### src/rtl/dynamixel_servo_responder.sv
// Dynamixel responder: parses instruction packets from rxd, runs PING/READ/WRITE on a byte
// register file and answers with a status packet on txd, driving uart_dir while it talks.
module dynamixel_servo_responder #(
    parameter int CLKS_PER_BIT = 868,
    parameter int REG_DEPTH    = 64,
    parameter int MAX_PARAMS   = 6,
    parameter int RETURN_DELAY = 1000,
    parameter int TIMEOUT_CLKS = 20000
) (
    input  logic       clk,
    input  logic       reset,
    input  logic       rxd,
    input  logic [7:0] servo_id,
    output logic       txd,
    output logic       uart_dir,
    output logic       busy,
    output logic       reg_wr_valid,
    output logic [7:0] reg_wr_addr,
    output logic [7:0] reg_wr_data
);
    localparam int          AW        = $clog2(REG_DEPTH);
    localparam int          PW        = $clog2(MAX_PARAMS);
    localparam logic [31:0] BIT_LAST  = 32'(CLKS_PER_BIT - 1);
    localparam logic [31:0] HALF_LAST = 32'(CLKS_PER_BIT / 2 - 1);
    localparam logic [31:0] DLY_LAST  = 32'(RETURN_DELAY - 1);
    localparam logic [31:0] TMO_LIMIT = 32'(TIMEOUT_CLKS);
    localparam logic [7:0]  LEN_MAX   = 8'(MAX_PARAMS + 2);
    localparam logic [8:0]  DEPTH9    = 9'(REG_DEPTH);

    typedef enum logic [1:0] {RX_IDLE, RX_START, RX_DATA, RX_STOP} rx_state_t;
    typedef enum logic [3:0] {P_IDLE, P_HDR2, P_ID, P_LEN, P_INSTR, P_PARAM, P_CHK,
                              P_EXEC, P_WRITE, P_DELAY, P_TX} p_state_t;

    rx_state_t   rx_st;
    p_state_t    st;
    logic        rx_s1, rx_s2, rx_prev, rx_vld, rx_ferr, rx_en;
    logic [31:0] rx_cnt;
    logic [2:0]  rx_bit;
    logic [7:0]  rx_sh;

    logic [7:0]  regs [REG_DEPTH];
    logic [7:0]  params [MAX_PARAMS];
    logic [7:0]  pkt_id, pkt_len, pkt_instr, pcnt, sum, wr_idx;
    logic        chk_ok;
    logic [31:0] tmo, cnt;
    logic [3:0]  tx_idx, tx_bit, tx_total;
    logic [7:0]  stat_id, stat_err, stat_chk, tx_byte;
    logic [2:0]  stat_n;
    logic [7:0]  stat_rd [4];

    logic [7:0]  ex_err, ex_sum, wr_n, wr_addr;
    logic [2:0]  ex_n;
    logic        ex_write, bcast, rx_phase;
    logic [8:0]  rd_end, wr_end;
    logic [7:0]  ex_rd [4];

    // Half duplex: the receiver is held idle while a packet is executed or answered.
    assign rx_en    = (st != P_EXEC) && (st != P_WRITE) && (st != P_DELAY) && (st != P_TX);
    assign rx_phase = st inside {P_HDR2, P_ID, P_LEN, P_INSTR, P_PARAM, P_CHK};
    assign bcast    = (pkt_id == 8'hFE);
    assign wr_addr  = params[0] + wr_idx;
    assign tx_total = 4'd6 + {1'b0, stat_n};

    always_ff @(posedge clk or posedge reset) begin
        if (reset) begin
            rx_s1 <= 1'b1; rx_s2 <= 1'b1; rx_prev <= 1'b1;
            rx_st <= RX_IDLE; rx_cnt <= '0; rx_bit <= '0; rx_sh <= '0;
            rx_vld <= 1'b0; rx_ferr <= 1'b0;
        end else begin
            rx_s1   <= rxd;
            rx_s2   <= rx_s1;
            rx_prev <= rx_s2;
            rx_vld  <= 1'b0;
            rx_ferr <= 1'b0;
            if (!rx_en) begin
                rx_st <= RX_IDLE;
            end else begin
                case (rx_st)
                    RX_IDLE: if (rx_prev && !rx_s2) begin
                        rx_cnt <= '0;
                        rx_st  <= RX_START;
                    end
                    RX_START: if (rx_cnt == HALF_LAST) begin
                        rx_cnt <= '0;
                        rx_bit <= '0;
                        rx_st  <= rx_s2 ? RX_IDLE : RX_DATA;
                    end else rx_cnt <= rx_cnt + 32'd1;
                    RX_DATA: if (rx_cnt == BIT_LAST) begin
                        rx_cnt <= '0;
                        rx_sh  <= {rx_s2, rx_sh[7:1]};
                        if (rx_bit == 3'd7) rx_st <= RX_STOP;
                        else rx_bit <= rx_bit + 3'd1;
                    end else rx_cnt <= rx_cnt + 32'd1;
                    RX_STOP: if (rx_cnt == BIT_LAST) begin
                        rx_vld  <= rx_s2;
                        rx_ferr <= !rx_s2;
                        rx_st   <= RX_IDLE;
                    end else rx_cnt <= rx_cnt + 32'd1;
                    default: rx_st <= RX_IDLE;
                endcase
            end
        end
    end

    always_comb begin
        ex_err   = 8'h00;
        ex_n     = 3'd0;
        ex_write = 1'b0;
        wr_n     = pkt_len - 8'd3;
        rd_end   = {1'b0, params[0]} + {1'b0, params[1]};
        wr_end   = {1'b0, params[0]} + {1'b0, wr_n};
        if (!chk_ok) ex_err = 8'h10;
        else begin
            case (pkt_instr)
                8'h01: ex_err = 8'h00;
                8'h02: if (pkt_len != 8'd4 || params[1] == 8'd0 || params[1] > 8'd4 || rd_end > DEPTH9)
                           ex_err = 8'h08;
                       else ex_n = params[1][2:0];
                8'h03: if (pkt_len < 8'd3 || wr_end > DEPTH9) ex_err = 8'h08;
                       else ex_write = (pkt_len > 8'd3);
                default: ex_err = 8'h40;
            endcase
        end
        ex_sum = servo_id + {5'd0, ex_n} + 8'd2 + ex_err;
        for (int i = 0; i < 4; i++) begin
            ex_rd[i] = regs[AW'(params[0] + 8'(i))];
            if (3'(i) < ex_n) ex_sum = ex_sum + ex_rd[i];
        end
    end

    always_comb begin
        tx_byte = 8'hFF;
        if (tx_idx == 4'd2) tx_byte = stat_id;
        else if (tx_idx == 4'd3) tx_byte = {5'd0, stat_n} + 8'd2;
        else if (tx_idx == 4'd4) tx_byte = stat_err;
        else if (tx_idx == tx_total - 4'd1) tx_byte = stat_chk;
        else if (tx_idx > 4'd4) tx_byte = stat_rd[2'(tx_idx - 4'd5)];
    end

    always_ff @(posedge clk or posedge reset) begin
        if (reset) begin
            st <= P_IDLE; busy <= 1'b0; txd <= 1'b1; uart_dir <= 1'b0;
            reg_wr_valid <= 1'b0; reg_wr_addr <= '0; reg_wr_data <= '0;
            pkt_id <= '0; pkt_len <= '0; pkt_instr <= '0; pcnt <= '0; sum <= '0;
            chk_ok <= 1'b0; tmo <= '0; cnt <= '0; wr_idx <= '0; tx_idx <= '0; tx_bit <= '0;
            stat_id <= '0; stat_err <= '0; stat_chk <= '0; stat_n <= '0;
            for (int i = 0; i < 4; i++) stat_rd[i] <= '0;
            for (int i = 0; i < MAX_PARAMS; i++) params[i] <= '0;
            for (int i = 0; i < REG_DEPTH; i++) regs[i] <= '0;
        end else begin
            reg_wr_valid <= 1'b0;
            tmo <= (rx_phase && !rx_vld) ? tmo + 32'd1 : '0;
            if (rx_phase && (rx_ferr || tmo == TMO_LIMIT)) begin
                st   <= P_IDLE;
                busy <= 1'b0;
            end else begin
                case (st)
                    P_IDLE: if (rx_vld && rx_sh == 8'hFF) begin
                        st   <= P_HDR2;
                        busy <= 1'b1;
                    end
                    P_HDR2: if (rx_vld) begin
                        if (rx_sh == 8'hFF) st <= P_ID;
                        else begin st <= P_IDLE; busy <= 1'b0; end
                    end
                    P_ID: if (rx_vld && rx_sh != 8'hFF) begin
                        pkt_id <= rx_sh;
                        sum    <= rx_sh;
                        st     <= P_LEN;
                    end
                    P_LEN: if (rx_vld) begin
                        if (rx_sh < 8'd2 || rx_sh > LEN_MAX) begin
                            st <= P_IDLE; busy <= 1'b0;
                        end else begin
                            pkt_len <= rx_sh; sum <= sum + rx_sh; st <= P_INSTR;
                        end
                    end
                    P_INSTR: if (rx_vld) begin
                        pkt_instr <= rx_sh;
                        sum       <= sum + rx_sh;
                        pcnt      <= '0;
                        st        <= (pkt_len == 8'd2) ? P_CHK : P_PARAM;
                    end
                    P_PARAM: if (rx_vld) begin
                        params[PW'(pcnt)] <= rx_sh;
                        sum  <= sum + rx_sh;
                        pcnt <= pcnt + 8'd1;
                        if (pcnt == pkt_len - 8'd3) st <= P_CHK;
                    end
                    P_CHK: if (rx_vld) begin
                        // Packets for other servos are consumed silently.
                        if (pkt_id != servo_id && !bcast) begin
                            st <= P_IDLE; busy <= 1'b0;
                        end else begin
                            chk_ok <= (sum + rx_sh == 8'hFF); st <= P_EXEC;
                        end
                    end
                    P_EXEC: begin
                        stat_id  <= servo_id;
                        stat_err <= ex_err;
                        stat_n   <= ex_n;
                        stat_chk <= ~ex_sum;
                        for (int i = 0; i < 4; i++) stat_rd[i] <= ex_rd[i];
                        wr_idx <= '0;
                        cnt    <= '0;
                        if (ex_write) st <= P_WRITE;
                        else if (bcast) begin st <= P_IDLE; busy <= 1'b0; end
                        else st <= P_DELAY;
                    end
                    P_WRITE: begin
                        regs[AW'(wr_addr)] <= params[PW'(wr_idx + 8'd1)];
                        reg_wr_valid <= 1'b1;
                        reg_wr_addr  <= wr_addr;
                        reg_wr_data  <= params[PW'(wr_idx + 8'd1)];
                        wr_idx       <= wr_idx + 8'd1;
                        if (wr_idx == pkt_len - 8'd4) begin
                            if (bcast) begin st <= P_IDLE; busy <= 1'b0; end
                            else st <= P_DELAY;
                        end
                    end
                    P_DELAY: if (cnt == DLY_LAST) begin
                        cnt <= '0; tx_idx <= '0; tx_bit <= '0;
                        txd <= 1'b0; uart_dir <= 1'b1; st <= P_TX;
                    end else cnt <= cnt + 32'd1;
                    P_TX: if (cnt == BIT_LAST) begin
                        cnt <= '0;
                        if (tx_bit == 4'd9) begin
                            if (tx_idx == tx_total - 4'd1) begin
                                txd <= 1'b1; uart_dir <= 1'b0; busy <= 1'b0; st <= P_IDLE;
                            end else begin
                                tx_idx <= tx_idx + 4'd1; tx_bit <= '0; txd <= 1'b0;
                            end
                        end else begin
                            tx_bit <= tx_bit + 4'd1;
                            txd    <= (tx_bit == 4'd8) ? 1'b1 : tx_byte[tx_bit[2:0]];
                        end
                    end else cnt <= cnt + 32'd1;
                    default: begin st <= P_IDLE; busy <= 1'b0; end
                endcase
            end
        end
    end
endmodule

### config.mk
export PLATFORM = ihp-sg13g2
export DESIGN_NAME = dynamixel_servo_responder
export DESIGN_NICKNAME = d
export VERILOG_FILES = /design/src/rtl/dynamixel_servo_responder.sv
export SDC_FILE = /design/constraint.sdc
export NUM_CORES = 2
export LEC_CHECK = 0
export BUFFER_PORTS_ARGS = -buffer_cell sg13g2_buf_1
export CAP_MARGIN = 20
export CORE_UTILIZATION = 45
export CTS_CLUSTER_SIZE = 5
export DETAILED_ROUTE_END_ITERATION = 16
export PLACE_DENSITY = 0.58
export SYNTH_ARGS = -nofsm -noshare
export SYNTH_HDL_FRONTEND = slang
export SYNTH_SLANG_ARGS = --single-unit
### constraint.sdc
create_clock -name clk -period 38.3 [get_ports clk]
set_clock_uncertainty 0.15 [all_clocks]
set_input_delay 5.745 -clock clk [delete_from_list [all_inputs] [get_ports clk]]
set_output_delay 5.745 -clock clk [all_outputs]
set_load 0.01 [all_outputs]
# After elaboration in Yosys (flattened, before gate mapping)
# Cells that the tools add are included.
[totals]
wordCells = 438
input_bits = 11
regBits = 814
out_inout_bits = 20
[op_classes]
eq_ne = 81
n_lt_le_gt_ge = 23
bitwise = 12
reduce_logical = 53
n_mux = 136
n_addsub = 28
[ops]
columns = ["operator", "n"]
rows = [
  ["512-bit bitwise mux", 1],
  ["8-bit 2-to-1 mux", 29],
  ["32-bit 2-to-1 mux", 7],
  ["8-bit binary-select mux with 6-bit select", 4],
  ["32-bit case mux with 4 select lines", 1],
  ["4-bit 2-to-1 mux", 25],
  ["32-bit by 1-bit adder with 32-bit output, second input constant", 3],
  ["32-bit by 10-bit equality test with 1-bit output, second input constant", 3],
  ["32-bit case mux with 3 select lines", 1],
  ["8-bit adder", 7],
  ["48-bit bitwise mux", 1],
  ["8-bit demux with 6-bit select", 1],
  ["4-bit case mux with 11 select lines", 1],
  ["3-bit != test, second input constant", 14],
  ["7-bit >= comparator, second input constant", 5],
  ["6-bit NOT with 7-bit output", 5],
  ["32-bit by 15-bit equality test with 1-bit output, second input constant", 1],
  ["32-bit by 9-bit equality test with 1-bit output, second input constant", 1],
  ["1-bit 2-to-1 mux", 32],
  ["8-bit case mux with 2 select lines", 2],
  ["2-bit != test, second input constant", 14],
  ["13-bit AND reduction", 2],
  ["8-bit binary-select mux with 3-bit select", 1],
  ["8-bit demux with 3-bit select", 1],
  ["other kinds (79)", 171],
]

# Longest topological paths before layout
[logic_depth]
ltp_word = 19
ltp_mapped = 35
ltp_nobuf = 23

# Worst setup path after synthesis
# No wires, ideal clock.
[synth_path]
kind = "input to register"
start = "input servo_id[0]"
end = "register stat_chk[7]"
arrival_time_ns = 8.835
slack_ns = 29.196
setup_time_ns = 0.119
t_required_ns = 38.031
n_path_buf = 8
path_stages = 31
path_cell_list = "buf_1 -> nand3_1 -> buf_1 -> o21ai_1 -> nand2_1 -> o21ai_1 -> and4_1 -> o21ai_1 -> o21ai_1 -> xnor2_1 -> xor2_1 -> buf_8 -> and2_2 -> a221oi_1 -> buf_4 -> a221oi_1 -> buf_8 -> a221oi_1 -> or3_1 -> buf_2 -> mux2_1 -> xnor2_1 -> a21o_1 -> buf_4 -> and3_1 -> buf_2 -> nor2_1 -> a221oi_1 -> nand4_1 -> nor2_1 -> nand3b_1"
[synth_via]
elab_chain_len = 12
[synth_rtl]
columns = ["element", "line_no", "source"]
rows = [
  ["start, declared", "13", "input logic [7:0] servo_id,"],
  ["8-bit by 3-bit adder with 8-bit output (*)", "124", "ex_sum = servo_id + {5'd0, ex_n} + 8'd2 + ex_err;"],
  ["8-bit by 2-bit adder with 8-bit output (*)", "124", ""],
  ["8-bit adder (*)", "124", ""],
  ["8-bit adder", "127", "if (3'(i) < ex_n) ex_sum = ex_sum + ex_rd[i];"],
  ["8-bit 2-to-1 mux (*)", "127", ""],
  ["8-bit adder", "127", ""],
  ["8-bit 2-to-1 mux (*)", "127", ""],
  ["8-bit adder", "127", ""],
  ["8-bit 2-to-1 mux (*)", "127", ""],
  ["8-bit adder", "127", ""],
  ["8-bit 2-to-1 mux (*)", "127", ""],
  ["8-bit NOT (*)", "202", "stat_chk <= ~ex_sum;"],
  ["end signal, assigned", "202", ""],
  ["end, declared", "47", "logic [7:0] stat_id, stat_err, stat_chk, tx_byte;"],
]
# Mark *: on every way between the ends. The rest lies on a longest branch, timed or not.
# A chain may end at the register's enable or synchronous reset.

# Final worst setup path
[layout_path]
start = "input servo_id[2]"
end = "register stat_chk[7]"
# The elaborated chain is that of the path after synthesis.

==> metrics.txt <==
synth top area cells dfrbpq_1 (38%), mux4_1 (14%), mux2_1 (12%); CP bufs+invs 2; # rows 126; Metal4 routed WL 16600 um; non-filler cells, final 6068; RSZ-0062 raised after global routing no; GPL Wtd Cong approximately 0.54; root buf cell buf_16; clk buf depth 4; dominant synthesized flop cell dfrbpq_1; Setup crit start kind primary input; Final nets 6078; post-synthesis sequential area ratio 0.382; peak fanout along the critical path 8; largest net degree at the start of global routing 17; Pre-antenna DRT Iters 5; delay of the slowest cell on the worst path 0.54 ns; drt via density 7.80; flops & latches, synth 809; WL/cell 43.5 um; vias in the first global route 46500; Post-Syn Instances 6025; post-route cell area between 0.1 and 0.15 mm^2; Placed Instances 5854; Initial DRC Count ~3500; register area 0.0396 mm^2; setup TNS 0 ns; worst setup margin ~29 ns; layout cell share with drive strength beyond 1 0.0402; DR vias 47300; Yosys top cell area share 0.382; insertion delay to the later sink of the worst-skew pair 0.44 ns; fin crit period 9.47 ns; crit-path cells buf_1 -> buf_1 -> o21ai_1 -> nand2_1 -> o21ai_1 -> and4_1 -> o21ai_1 -> a221oi_1 -> nor2_1 -> a221oi_1 -> nand4_1 -> a221oi_1 -> or3_1 -> mux2_1 -> xnor2_1 -> a21o_1 -> and3_1 -> nor2_1 -> a221oi_1 -> nand4_1 -> nor2_1 -> nand3b_1; syn_area_per_cell 17.2 um^2; YS warnings 1; VDD IR-drop max roughly 0.00066 V; Worst Setup EP stat_chk[7]$_DFFE_PP0P_; distinct cell type count after synthesis 40; antenna violations before repair 2; R2R Setup Slk 31.18 ns; Post-CTS Setup Inserts 0; Power Density 21.1 mW/mm^2; synth-to-layout area growth 6.73%; Netlist Area Pre-Place about 0.10 mm^2; gr ovfl total 0; final antenna diode count 0; Final Hold Fails 0; Hold Crit Depth 0; CTS tree built; Syn Nets 6036; core area approximately 0.23 mm^2; Initial Utilization 0.454; DPL Wire Length 205000 um; cell accounting for the most synthesized area dfrbpq_1; Worst setup startpoint servo_id[2]; Setup CP Type primary input to register; post_cts resized 0; Worst Path Required 38.46 ns; Max Cap Viol 0; Slowest-stage cell, CP nand4_1; fmax 0.106 GHz; Place WS around 28 ns; worst r2r dst stat_chk[7]$_DFFE_PP0P_; Die X 515 um; max_slew headroom 0.495; Detail Route Metal3 WL 121000 um; failing checks max-fanout violations; die area 0.266 mm^2; family with the most delay on the worst path simple AND/OR/NAND/NOR gates; WL final 264000 um; Top Ports 31; area of the multi-input gates 0.0557 mm^2; CTS Buf Count roughly 210; R2R cell count 33; period utilisation layout 0.247; Worst R2R Start params[40]$_DFFE_PP0P_; outcome finished with violations; n_taps 0; CP arrival 9.63 ns; first-pass GRT wire length 380000 um; element type at the critical path end register; Hold Path Class register to register; max-fanout violation count 1; gr usage total 0.125; H-tree Lvls 5; Post-DRT Antenna Nets 0; Lkg Pwr 8050 nW; clock slew at reported path FFs 0.02 ns; CTS Sinks 809; DRC violations left 0; CP dominant cell by count a221oi_1; Setup Viol. Count Final 0; fin. max-slew vios 0; Metal2 wire length 125000 um; Fillers 12800; Area after DPL 0.101 mm^2; critical path depth in cells 22; chip height 515 um; slew of the pin with the lowest slew margin 1.27 ns; PortBufs 30; CTS hold repair buffers 0
## flip-flops by register name, summed over array words and instances (netlist names), 2 cells and up
name and count:
stat_rd 32, cnt 32, pkt_len 8, pcnt 8, reg_wr_addr 8, stat_n 3
rx_st 2, st 4, wr_idx 8, sum 8, regs 512, tx_idx 4
params 48, rx_bit 3, rx_cnt 32, stat_chk 8, rx_sh 8, reg_wr_data 8
stat_err 3, tx_bit 4, pkt_id 8, stat_id 8, pkt_instr 8, tmo 32
## layout make-up
cell class / instances / share of cell area
multi-input combinational: 4213 / 0.503
sequential: 809 / 0.358
clock buffer: 213 / 0.0872
timing repair buffer: 712 / 0.0466
inverter: 120 / 0.00596
clock inverter: 1 / 0.0000491
## power breakdown
part | switching [mW] | total [mW] | internal, mW
clock network | 0.334 | 1.15 | 0.807
registers | 0.00330 | 1.15 | 1.15
logic | 0.0310 | 0.0435 | 0.0118
## worst min path at each step
stage                         start  slack (ns)         endpoint
global route        rx_s1$_DFF_PP1_        0.06  rx_s2$_DFF_PP1_
global placement    rx_s1$_DFF_PP1_        0.05  rx_s2$_DFF_PP1_
floorplan           rx_s1$_DFF_PP1_        0.03  rx_s2$_DFF_PP1_
CTS                 rx_s1$_DFF_PP1_        0.06  rx_s2$_DFF_PP1_
detailed placement  rx_s1$_DFF_PP1_        0.05  rx_s2$_DFF_PP1_
finish              rx_s1$_DFF_PP1_        0.05  rx_s2$_DFF_PP1_
## through the flow
step                       util  total power [mW]  hold slack [ns]
final                     0.485              2.34           0.0528
after global routing      0.485              2.38           0.0637
after CTS                 0.485              2.34           0.0571
after detailed placement  0.443              1.20           0.0514
after global placement    0.443              1.20           0.0530
after floorplan               -              1.24           0.0336
## metal layers
layer | vias up | share of wire | GRT usage
Metal1 | 22300 | - | -
Metal2 | 23100 | 0.47 | 0.289
Metal3 | 1828 | 0.46 | 0.208
Metal4 | 70 | 0.063 | 0.00806
Metal5 | - | 0.0064 | 0.00213
## cells by family (layout without fill, tap and decap cells)
| family | Yosys count | count (layout) | share of synthesized area |
|---|---|---|---|
| multiplexers | 1064 | 1064 | 0.257 |
| flip-flops | 809 | 809 | 0.382 |
| XOR/XNOR | 175 | 175 | 0.0245 |
| AO/OA/AOI/OAI | 1148 | 1148 | 0.107 |
| buffers and inverters | 1003 | 1046 | 0.0819 |
| AND/OR/NAND/NOR | 1826 | 1826 | 0.148 |
## Yosys cell counts (63+ instances only)
cell,instances
dfrbpq_1,809
nor2_1,773
mux2_1,694
a21oi_1,592
buf_1,542
mux4_1,370
o21ai_1,367
nand2_1,333
buf_2,244
nand3_1,125
xnor2_1,121
inv_1,116
and2_1,102
nand4_1,75
nand2b_1,73
nor3_1,73
a221oi_1,72
buf_4,68
a22oi_1,63
## worst register-to-register path, delay by kind of cell, from the launching register on
family,cells,stage delay (ns)
multiplexers,5,1.19
AO/OA/AOI/OAI,4,0.74
flip-flops,1,0.23
XOR/XNOR,1,0.14
AND/OR/NAND/NOR,9,1.26
buffers and inverters,14,3.30
## layout by cell type, fill, tap and decap left out
master      n
nor2_2      4
nand4_1    75
a21o_2      1
inv_1     117
nand2_2     2
or2_1      58
dfrbpq_1  809
nor4_1     60
buf_16    213
xnor2_1   121
a22oi_1    63
and2_2      1
o21ai_1   367
inv_2       4
and3_1     27
nor2_1    773
xor2_1     54
or4_1      15
nand3b_1   23
nor4_2      8
buf_1     712
a21o_1     45
and2_1    102
nor3_2      2
or3_1      13
nand3_1   125
nand2_1   333
nand2b_1   73
a221oi_1   72
mux2_1    694
nand2b_2    1
nor3_1     73
a21oi_2     8
mux4_1    370
nor2b_1    38
a21oi_1   592
and4_1     20
(Power assumes the default switching activity.)
